**src/rtl/sub_pkg.sv**
```systemverilog
// rtl/sub_pkg.sv - shared state encoding and default width for the serial subtractor
package sub_pkg;

  localparam int SUB_WIDTH_DEFAULT = 4;

  typedef enum logic [1:0] {
    IDLE  = 2'd0,
    SHIFT = 2'd1,
    DONE  = 2'd2
  } state_t;

endpackage

```
**src/rtl/full_subtractor.sv**
```systemverilog
// rtl/full_subtractor.sv - one-bit full subtractor x - y - bi
module full_subtractor (
  input  logic x,
  input  logic y,
  input  logic bi,
  output logic diff,
  output logic bo
);

  assign diff = x ^ y ^ bi;
  assign bo   = (~x & y) | (~(x ^ y) & bi);

endmodule

```
**src/rtl/serial_subtractor.sv**
```systemverilog
// rtl/serial_subtractor.sv - bit-serial LSB-first subtractor; SUB_OVF_EN adds the signed-overflow output ovf
module serial_subtractor
  import sub_pkg::*;
#(
  parameter int WIDTH = SUB_WIDTH_DEFAULT
) (
  input  logic             clk,
  input  logic             rst_n,
  input  logic             start,
  input  logic [WIDTH-1:0] a,
  input  logic [WIDTH-1:0] b,
  input  logic             bin,
  output logic             busy,
  output logic             done,
  output logic [WIDTH-1:0] d,
  output logic             bout
`ifdef SUB_OVF_EN
  ,
  output logic             ovf
`endif
);

  localparam int CW = (WIDTH > 1) ? $clog2(WIDTH) : 1;
  localparam logic [CW-1:0] LAST = CW'(WIDTH - 1);

  state_t           state, state_nx;
  logic [WIDTH-1:0] a_sh, b_sh, res;
  logic [CW-1:0]    cnt;
  logic             brw;
  logic             fs_diff, fs_bo;
  logic             accept, last_bit;

  full_subtractor u_fs (
    .x   (a_sh[0]),
    .y   (b_sh[0]),
    .bi  (brw),
    .diff(fs_diff),
    .bo  (fs_bo)
  );

  always_ff @(posedge clk or negedge rst_n) begin
    if (!rst_n) state <= IDLE;
    else        state <= state_nx;
  end

  always_comb begin
    state_nx = state;
    accept   = 1'b0;
    last_bit = 1'b0;
    busy     = 1'b0;
    done     = 1'b0;
    case (state)
      IDLE: begin
        if (start) begin
          accept   = 1'b1;
          state_nx = SHIFT;
        end
      end
      SHIFT: begin
        busy = 1'b1;
        if (cnt == LAST) begin
          last_bit = 1'b1;
          state_nx = DONE;
        end
      end
      DONE: begin
        busy     = 1'b1;
        done     = 1'b1;
        state_nx = IDLE;
      end
      default: state_nx = IDLE;
    endcase
  end

  // The final bit is folded straight into d/bout so the result is visible in DONE.
  always_ff @(posedge clk or negedge rst_n) begin
    if (!rst_n) begin
      a_sh <= '0;
      b_sh <= '0;
      res  <= '0;
      cnt  <= '0;
      brw  <= 1'b0;
      d    <= '0;
      bout <= 1'b0;
`ifdef SUB_OVF_EN
      ovf  <= 1'b0;
`endif
    end else if (accept) begin
      a_sh <= a;
      b_sh <= b;
      brw  <= bin;
      cnt  <= '0;
    end else if (state == SHIFT) begin
      a_sh <= a_sh >> 1;
      b_sh <= b_sh >> 1;
      brw  <= fs_bo;
      res  <= {fs_diff, res[WIDTH-1:1]};
      if (last_bit) begin
        d    <= {fs_diff, res[WIDTH-1:1]};
        bout <= fs_bo;
`ifdef SUB_OVF_EN
        ovf  <= brw ^ fs_bo;
`endif
      end else begin
        cnt <= cnt + CW'(1);
      end
    end
  end

endmodule

```
**config.mk**
```make
export PLATFORM = ihp-sg13g2
export DESIGN_NAME = serial_subtractor
export DESIGN_NICKNAME = d
export VERILOG_FILES = /design/src/rtl/sub_pkg.sv /design/src/rtl/full_subtractor.sv /design/src/rtl/serial_subtractor.sv
export SDC_FILE = /design/constraint.sdc
export NUM_CORES = 1
export LEC_CHECK = 0
export ABC_CLOCK_PERIOD_IN_PS = 1000
export BUFFER_PORTS_ARGS = -buffer_cell sg13g2_buf_4
export CAP_MARGIN = 40
export CORE_AREA = 18 18 82 85
export CTS_CLUSTER_DIAMETER = 50
export DETAILED_ROUTE_END_ITERATION = 12
export DIE_AREA = 0 0 100 103
export MAX_ROUTING_LAYER = Metal4
export PLACE_DENSITY_LB_ADDON = 0.15
export SKIP_LAST_GASP = 1
export SYNTH_ARGS = -nofsm -noshare
export SYNTH_HDL_FRONTEND = slang
export SYNTH_HIERARCHICAL = 1
export SYNTH_SLANG_ARGS = --single-unit
```
**constraint.sdc**
```tcl
create_clock -name clk -period 1 [get_ports clk]
set_input_delay 0.05 -clock clk [delete_from_list [all_inputs] [get_ports clk]]
set_output_delay 0.05 -clock clk [all_outputs]
set_load 0.01 [all_outputs]
```
==> results of run 1 <==
synthesized netlist by cell type, types with 2 or more instances:
library cell | n | share of area (%)
nand2_1 | 10 | 4.1
inv_1 | 4 | 1.2
xnor2_1 | 2 | 1.6
dfrbpq_1 | 21 | 58
buf_2 | 2 | 1.0
nor2b_1 | 9 | 4.6
and3_1 | 2 | 1.4
a22oi_1 | 14 | 8.6
nor2b_2 | 2 | 1.4
o21ai_1 | 7 | 3.6
mux2_1 | 8 | 8.2
nor2_1 | 3 | 1.2
stage by stage:
step | cell area, sq um | util, % | power [mW]
after floorplan | 1760 | - | 2.63
after global placement | 2050 | 50.3 | 2.98
after detailed placement | 2050 | 50.3 | 3.00
after CTS | 2110 | 51.8 | 3.28
after global routing | 2110 | 51.9 | 3.47
final | 2110 | 51.9 | 3.25
sequential cells by signal, indices dropped and copies added (netlist names):
register and count:
a_sh 4, b_sh 4, d 4, res 3, cnt 2, state 2
bout 1, brw 1
worst min-delay path by stage:
| stage | endpoint | slack [ps] | cells after the start | from |
|---|---|---|---|---|
| global route | a_sh[3] | 2 | 3 | a[3] |
| detailed placement | b_sh[3] | 230 | 3 | b[3] |
| global placement | a_sh[3] | 230 | 3 | a[3] |
| finish | a_sh[3] | 20 | 3 | a[3] |
| floorplan | a_sh[0] | 150 | 0 | rst_n |
| CTS | a_sh[3] | 20 | 3 | a[3] |
timing repair:
item	4_1_cts	5_1_grt
hold endpoints to repair	0	0
setup buffers	0	0
endpoints found under the setup margin	0	2
gates resized for setup	0	2
logic make-up after synthesis:
logic type	share of synthesized area [%]
XOR/XNOR	1.65
AO/OA/AOI/OAI	13.1
flip-flops	58.5
AND/OR/NAND/NOR	14.5
buffers and inverters	4.02
multiplexers	8.25
final cells by class:
cell class                      count  area, sq um  share of cell area (%)
Clock buffer                        5         45.4                    2.15
Clock inverter                      3         16.3                   0.773
Inverter                            4         21.8                    1.03
Multi-Input combinational cell     61          660                    31.2
Sequential cell                    21         1030                    48.8
Timing Repair Buffer               28          339                    16.1
worst max-delay path, delay by kind of cell (launching register included):
family	cells	cell delay, ps
flops	1	220
buf+inv	3	260
simple gates	2	180
power by group:
part	switching, mW	internal (mW)	total (mW)
combinational	0.468	0.603	1.07
clock	0.181	0.109	0.290
sequential	0.188	1.70	1.89
layer usage:
layer	vias up	track usage [%]	part of all wire [%]
Metal5	-	-	0
Metal4	0	0	0.73
Metal3	4	6.85	45
Metal2	313	10.0	54
Metal1	396	-	-
==> results.md, run 1 <==
* Cell count after synthesis at 90
* Initial Util at 43.2%
* # DRC at 0
* Most frequent cells in the layout: 20 x dfrbpq_1, 18 x buf_4, 14 x a22oi_1, 10 x nand2_1, 9 x nor2b_1
* Final period util at 90.3%
* Synth warn at 4
* Synthesized area at 1760 sq um
* Synth Flop Type: dfrbpq_1
* Num rows at 17
* Cells along the critical path: buf_2 > inv_1 > nor2_1 > or2_1 > buf_4
* Setup CP Type: reg2out
* Worst path slowest cell: dfrbpq_2
* Total global-route track usage at 5.72%
* Crit path DAT at 850 ps
* Worst slew pin tran at 237 ps
* Post-synthesis sequential area ratio at 58.5%
* DR vias/cell at 5.84
* Worst Path Max Fanout at 6
* Reg2reg setup slack at 140 ps
* Core Region at 4070 sq um
* Relative slew margins at 90.6%
* H-tree Lvls at 2
* Clock Sinks at 21
* Max stage delay on crit path at 220 ps
* Nets at 133
* Hold_ws at 22.5 ps
* Status: completed
* Crit path required time at 950 ps
* Clock Latency Late Sink at 200 ps
* Max Transition Viols Final at 0
* Share of layout cells above drive strength 1 at 24.6%
* Max-fanout violation count at 0
* Via count at 713
* Final WL at 2720 um
* Metal3 routed WL at 1240 um
* DR pass1 iterations at 4
* Hpwl dp at 2070 um
* DRT Metal2 WL at 1470 um
* Syn avg cell area at 19.6 sq um
* Cts hold-fix bufs at 0
* Endpoints failing hold at 0
* Setup_tns at 0 ps
* Cell variety after synth at 18
* Post-route setup slack at 97.2 ps
* I/O Buffers at 18
* R2R Path Start: state[0]
* CTS tree: done
* FMAX at 1.11 GHz
* Worst Setup SP: state[1]
* PD cells at 1540 nW/um^2
* R2R depth at 4
* Maximum root-to-sink buffer count at 2
* Layout area overhead at 20.1%
* Leak at 136 nW
* First-pass GRT wire length at 4510 um
* Startpoint Class: flop
* VDD IR-drop max at 11.1 mV
* Avg WL per Cell at 22.3 um
* Tap cells at 0
* Final GP Congestion at 0.581
* Die ar. at 10300 sq um
* Hold WC Path Type: in2reg
* Cell chosen for the clock root: buf_2
* Pre-CTS setup slack at 145 ps
* Seq cells post-synth at 21
* Largest net degree at the start of global routing at 9
* RSZ-0062 raised after global routing: false
* Number of global-route vias before repair at 772
* Die Height at 103 um
* Crit Reg-Reg Endpoint: cnt[0]
* Remaining global-route overflow at 0
* DIE WIDTH at 100 um
* I/O pin count at 19
* Antenna viol nets, final at 0
* Clock transition at path regs at 60 ps
* Metal4 WL at 20 um
* Max Cap Violations at 0
* Syn_nets at 102
* Commonest non-fill, non-tap cell in the layout: dfrbpq_1
* Placed Cells at 114
* Starting DRT DRC Count at 40
* Final worst path period need at 903 ps
* Number of CTS-inserted buffers at 5
* Number of setup violations in the final report at 0
* Fillers at 227
* Crit. End Element: output port
* Initial antenna violation count at 0
* Final cell count without fillers at 122
* Setup crit end: busy
* N_diodes at 0
* Clock Skews at 8.13 ps
Note: power is estimated with default switching activity, not from simulation.
==> run 2, diff against run 1 <==
--- a/config.mk
+++ b/config.mk
@@ -12,6 +12,7 @@
 export CTS_CLUSTER_DIAMETER = 50
 export DETAILED_ROUTE_END_ITERATION = 12
 export DIE_AREA = 0 0 100 103
+export HOLD_SLACK_MARGIN = 0.03
 export MAX_ROUTING_LAYER = Metal4
 export PLACE_DENSITY_LB_ADDON = 0.15
 export SKIP_LAST_GASP = 1
==> run 2 against run 1 <==
  * Die area stayed put
  * Critical path depth stayed put
  * Via count is 0.84% higher
  * Total power hardly changed
  * Sequential power hardly changed
  * Maximum frequency hardly changed
  * Sequential share of layout area is 0.74 points lower
  * Design area is 1.5% higher
  * Global-route usage stayed put
  * Cell count is 1.6% higher
  * Register-to-register slack hardly changed
  * Clock power hardly changed
  * Critical endpoint unchanged
  * Largest cell class unchanged
  * Largest power group unchanged
==> results.md, run 2 (synthesized netlist as in run 1, its figures left out) <==
* Status: completed
* Worst path slowest cell: dfrbpq_2
* Total global-route track usage at 5.72%
* FMAX at 1.11 GHz
* Initial antenna violation count at 0
* Clk pwr share at 8.8%
* First-pass GRT wire length at 4520 um
* Cells along the critical path: buf_2 > inv_1 > nor2_1 > or2_1 > buf_4
* Max stage delay on crit path at 220 ps
* Crit path required time at 950 ps
* Die Height at 103 um
* Number of setup violations in the final report at 0
* Max Cap Violations at 0
* Max Transition Viols Final at 0
* Num rows at 17
* Starting DRT DRC Count at 33
* Placed Area at 2050 sq um
* Final WL at 2710 um
* Antenna viol nets, final at 0
* Setup Buffers After CTS at 0
* Clock transition at path regs at 60 ps
* Remaining global-route overflow at 0
* RSZ-0062 raised after global routing: false
* Crit path DAT at 850 ps
* Power Internal at 2.42 mW
* N_diodes at 0
* Hold WC Path Type: in2async
* Setup CP Type: reg2out
* Switching share of power at 25.6%
* I/O pin count at 19
* Clock Skews at 4.70 ps
* Fillers at 224
* CTS tree: done
* Initial Util at 43.2%
* Max-fanout violation count at 0
* VDD IR-drop max at 11.1 mV
* Tap cells at 0
* Biggest regs: a_sh (4), b_sh (4), d (4)
* Endpoints failing hold at 0
* Clock Latency Late Sink at 190 ps
* I/O Buffers at 18
* Hpwl dp at 2070 um
* Maximum root-to-sink buffer count at 2
* Final cell count without fillers at 124
* DR vias/cell at 5.80
* Startpoint Class: flop
* Final Instance Area at 2150 sq um
* # DRC at 0
* Cell chosen for the clock root: buf_2
* Seq pwr share at 58.2%
* Final worst path period need at 903 ps
* Avg WL per Cell at 21.9 um
* Number of global-route vias before repair at 778
* Largest net degree at the start of global routing at 9
* Commonest non-fill, non-tap cell in the layout: dfrbpq_1
* Placed Cells at 114
* Worst Path Max Fanout at 6
* Leak at 134 nW
* H-tree Lvls at 2
* Setup_tns at 0 ps
* DIE WIDTH at 100 um
* Most frequent cells in the layout: 20 x dfrbpq_1, 18 x buf_4, 14 x a22oi_1, 10 x nand2_1, 9 x nor2b_1
* Final GP Congestion at 0.581
* Worst slew pin tran at 237 ps
* Number of CTS-inserted buffers at 5
* Share of layout cells above drive strength 1 at 24.2%
* Via count at 719
* Layout area overhead at 22.0%
* Relative slew margins at 90.6%
* Die ar. at 10300 sq um
* Post-layout util at 52.7%
* Nets at 135
* PD cells at 1520 nW/um^2
* NetSw at 0.834 mW
* DR pass1 iterations at 4
* Crit. End Element: output port
* Clock Sinks at 21
* Logic gate share of total power at 33.0%
* Hold_ws at 56.4 ps
* Core Region at 4070 sq um
* Final period util at 90.3%
==> run 2: cell types whose count changed in the layout (fill, tap and decap cells not counted) <==
cell,before,now
dlygate4sd3_1,0,2
==> run 2: path summary, 6_finish.rpt <==
kind	cells after the start	endpoint	slack, ps	startpoint
min reg2reg	2	a_sh[3]	310	a_sh[3]
max reg2reg	4	cnt[0]	140	state[0]
min	1	b_sh[0]	60	rst_n
max in group asynchronous	2	a_sh[3]	640	rst_n
min in group clk	4	cnt[1]	100	start
max	5	busy	100	state[1]
==> run 2: final cells by class <==
type	count	area [sq um]	share of cell area (%)
Timing Repair Buffer	30	372	17.3
Clock buffer	5	45.4	2.11
Multi-Input combinational cell	61	660	30.8
Inverter	4	21.8	1.01
Sequential cell	21	1030	48.0
Clock inverter	3	16.3	0.761
==> run 2: per-layer routing <==
metal   wire (um)  GRT usage (%)
Metal2       1460           10.0
Metal4         20              0
Metal3       1230           6.85
Metal5          0              -
==> run 2: through the flow <==
step | worst slack (ps) | power (mW)
after floorplan | 132 | 2.63
after global placement | 156 | 2.98
after detailed placement | 145 | 3.00
after CTS | 4.79 | 3.28
after global routing | 2.73 | 3.47
final | 97.5 | 3.25
==> run 2: timing repair <==
action	4_1_cts	5_1_grt
endpoints found under the hold margin	2	0
endpoints found under the setup margin	0	2
hold buffers	2	0
resized for setup	0	2
==> run 2: power by group through the flow <==
stage,registers [mW],clock network (mW),logic [mW]
floorplan,1.89,0,0.736
global placement,1.91,0,1.07
detailed placement,1.92,0,1.08
CTS,1.90,0.297,1.09
global route,1.94,0.328,1.21
finish,1.89,0.287,1.07
==> run 2: critical path, delay by kind of cell (launching register included) <==
family,cells,cell delay [ps]
simple gates,2,180
buf+inv,3,260
flops,1,220
==> run 3, diff against run 2 <==
==> constraint.sdc (replaced) <==
create_clock -name clk -period 1 [get_ports clk]
set_input_delay 0.05 -clock clk [delete_from_list [all_inputs] [get_ports clk]]
set_output_delay 0.05 -clock clk [all_outputs]
set_load 0.005 [all_outputs]
==> run 3 against run 2 <==
  * First-iteration DRC count fell by 42%
  * Flip-flop and latch count stayed put
  * Wire length rose by 1.3%
  * Worst hold slack improved by 16 ps
  * Cell count up 1.6%
  * Critical path depth unchanged
  * Clock power grew 1%
  * Count of clock-buffer cells in the layout did not move
==> results.md, run 3 (synthesized netlist as in run 1, its figures left out) <==
* Biggest regs: a_sh (4), b_sh (4), d (4)
* Share of layout cells above drive strength 1 at 24.6%
* H-tree Lvls at 2
* R2R depth at 6
* Setup_tns at 0 ps
* Placed Cells at 114
* RSZ-0062 raised after global routing: false
* Leak at 132 nW
* Initial antenna violation count at 0
* Commonest non-fill, non-tap cell in the layout: dfrbpq_1
* Total Power at 3.31 mW
* Post-route setup slack at 88.7 ps
* Die Height at 103 um
* Endpoints failing hold at 0
* Starting DRT DRC Count at 19
* # DRC at 0
* Number of setup violations in the final report at 0
* Final worst path period need at 911 ps
* Max-fanout violation count at 0
* Hpwl dp at 2080 um
* Final period util at 91.1%
* Status: completed
* Antenna viol nets, final at 0
* VDD IR-drop max at 8.33 mV
* Clock Sinks at 21
* Clock Latency Late Sink at 190 ps
* I/O pin count at 19
* Relative slew margins at 90.8%
* Max Transition Viols Final at 0
* Fillers at 229
* PD cells at 1510 nW/um^2
* Largest net degree at the start of global routing at 9
* Die ar. at 10300 sq um
* DR vias/cell at 5.68
* Final WL at 2750 um
* Number of global-route vias before repair at 775
* Layout area overhead at 24.0%
* Hold WC Path Type: in2async
* Startpoint Class: flop
* N_diodes at 0
* R2R Path Start: state[1]
* Initial Util at 43.2%
* Number of CTS-inserted buffers at 5
* Cell chosen for the clock root: buf_2
* Max Cap Violations at 0
* DRT Metal2 WL at 1480 um
* Crit Reg-Reg Endpoint: a_sh[1]
* Final GP Congestion at 0.568
* Crit. End Element: output port
* Metal3 routed WL at 1260 um
* Tap cells at 0
* Clock transition at path regs at 70 ps
* Remaining global-route overflow at 0
* Crit path DAT at 860 ps
* Final cell count without fillers at 126
* CTS tree: done
* Num rows at 17
* Multi-input logic area at 660 sq um
* Reg2reg setup slack at 110 ps
* First-pass GRT wire length at 4560 um
* Worst slew pin tran at 230 ps
* Core Region at 4070 sq um
* FMAX at 1.10 GHz
* DIE WIDTH at 100 um
* Via count at 716
* I/O Buffers at 18
* Most frequent cells in the layout: 20 x dfrbpq_1, 19 x buf_4, 14 x a22oi_1, 10 x nand2_1, 9 x nor2b_1
* Pre-CTS setup slack at 154 ps
* DR pass1 iterations at 4
* Clock Skews at 4.11 ps
* Worst Path Max Fanout at 8
* Nets at 137
* Metal4 WL at 10 um
* Crit path required time at 950 ps
* Maximum root-to-sink buffer count at 2
* FF/Latch Area at 1030 sq um
* Total global-route track usage at 5.68%
* Avg WL per Cell at 21.8 um
* Setup CP Type: reg2out
run 3: cell count changes in the layout (fill, tap and decap cells not counted), sizes merged:
cell / delta
buf: +2
run 3: power by group:
group	total (mW)	internal, mW	switching, mW
Clock	0.291	0.109	0.182
Sequential	1.90	1.70	0.191
Combinational	1.12	0.665	0.455
run 3: worst max-delay path by stage:
stage	from	end	slack [ps]	cells after the start
after floorplan	state[0]	bout	130	4
after global placement	state[1]	a_sh[2]	150	5
after detailed placement	state[1]	a_sh[1]	150	5
after CTS	state[0]	busy	30	5
after global routing	state[1]	busy	0.4	5
final	state[0]	busy	90	5
run 3: layout make-up:
cell class | instances | area share (%)
inverter | 4 | 0.998
sequential | 21 | 47.2
multi-input combinational | 61 | 30.3
clock buffer | 5 | 2.08
timing repair buffer | 32 | 18.7
clock inverter | 3 | 0.748
run 3: critical path, stage by stage, from the launching register on:
cell and delay [ps]:
dfrbpq_1 200, nor2b_2 120, buf_8 100, buf_2 100, or2_1 80, buf_4 80
run 3: metrics by stage:
step	util (%)	area, sq um	hold slack [ps]
after floorplan	-	1760	147
after global placement	50.3	2050	230
after detailed placement	50.3	2050	230
after CTS	52.8	2150	63.6
after global routing	53.6	2180	39.8
final	53.6	2180	72.1
run 3: layer usage:
metal	up-vias	GRT usage, %	share of wire, %
Metal1	403	-	-
Metal2	311	9.58	54
Metal3	2	7.11	46
Metal4	0	0	0.36
Metal5	-	-	0
run 3: timing repair:
action	CTS	global route
resized for setup	3	3
cloned	0	0
hold buffers	2	0
hold endpoints to repair	2	0
endpoints found under the setup margin	1	1
setup buffers	0	2
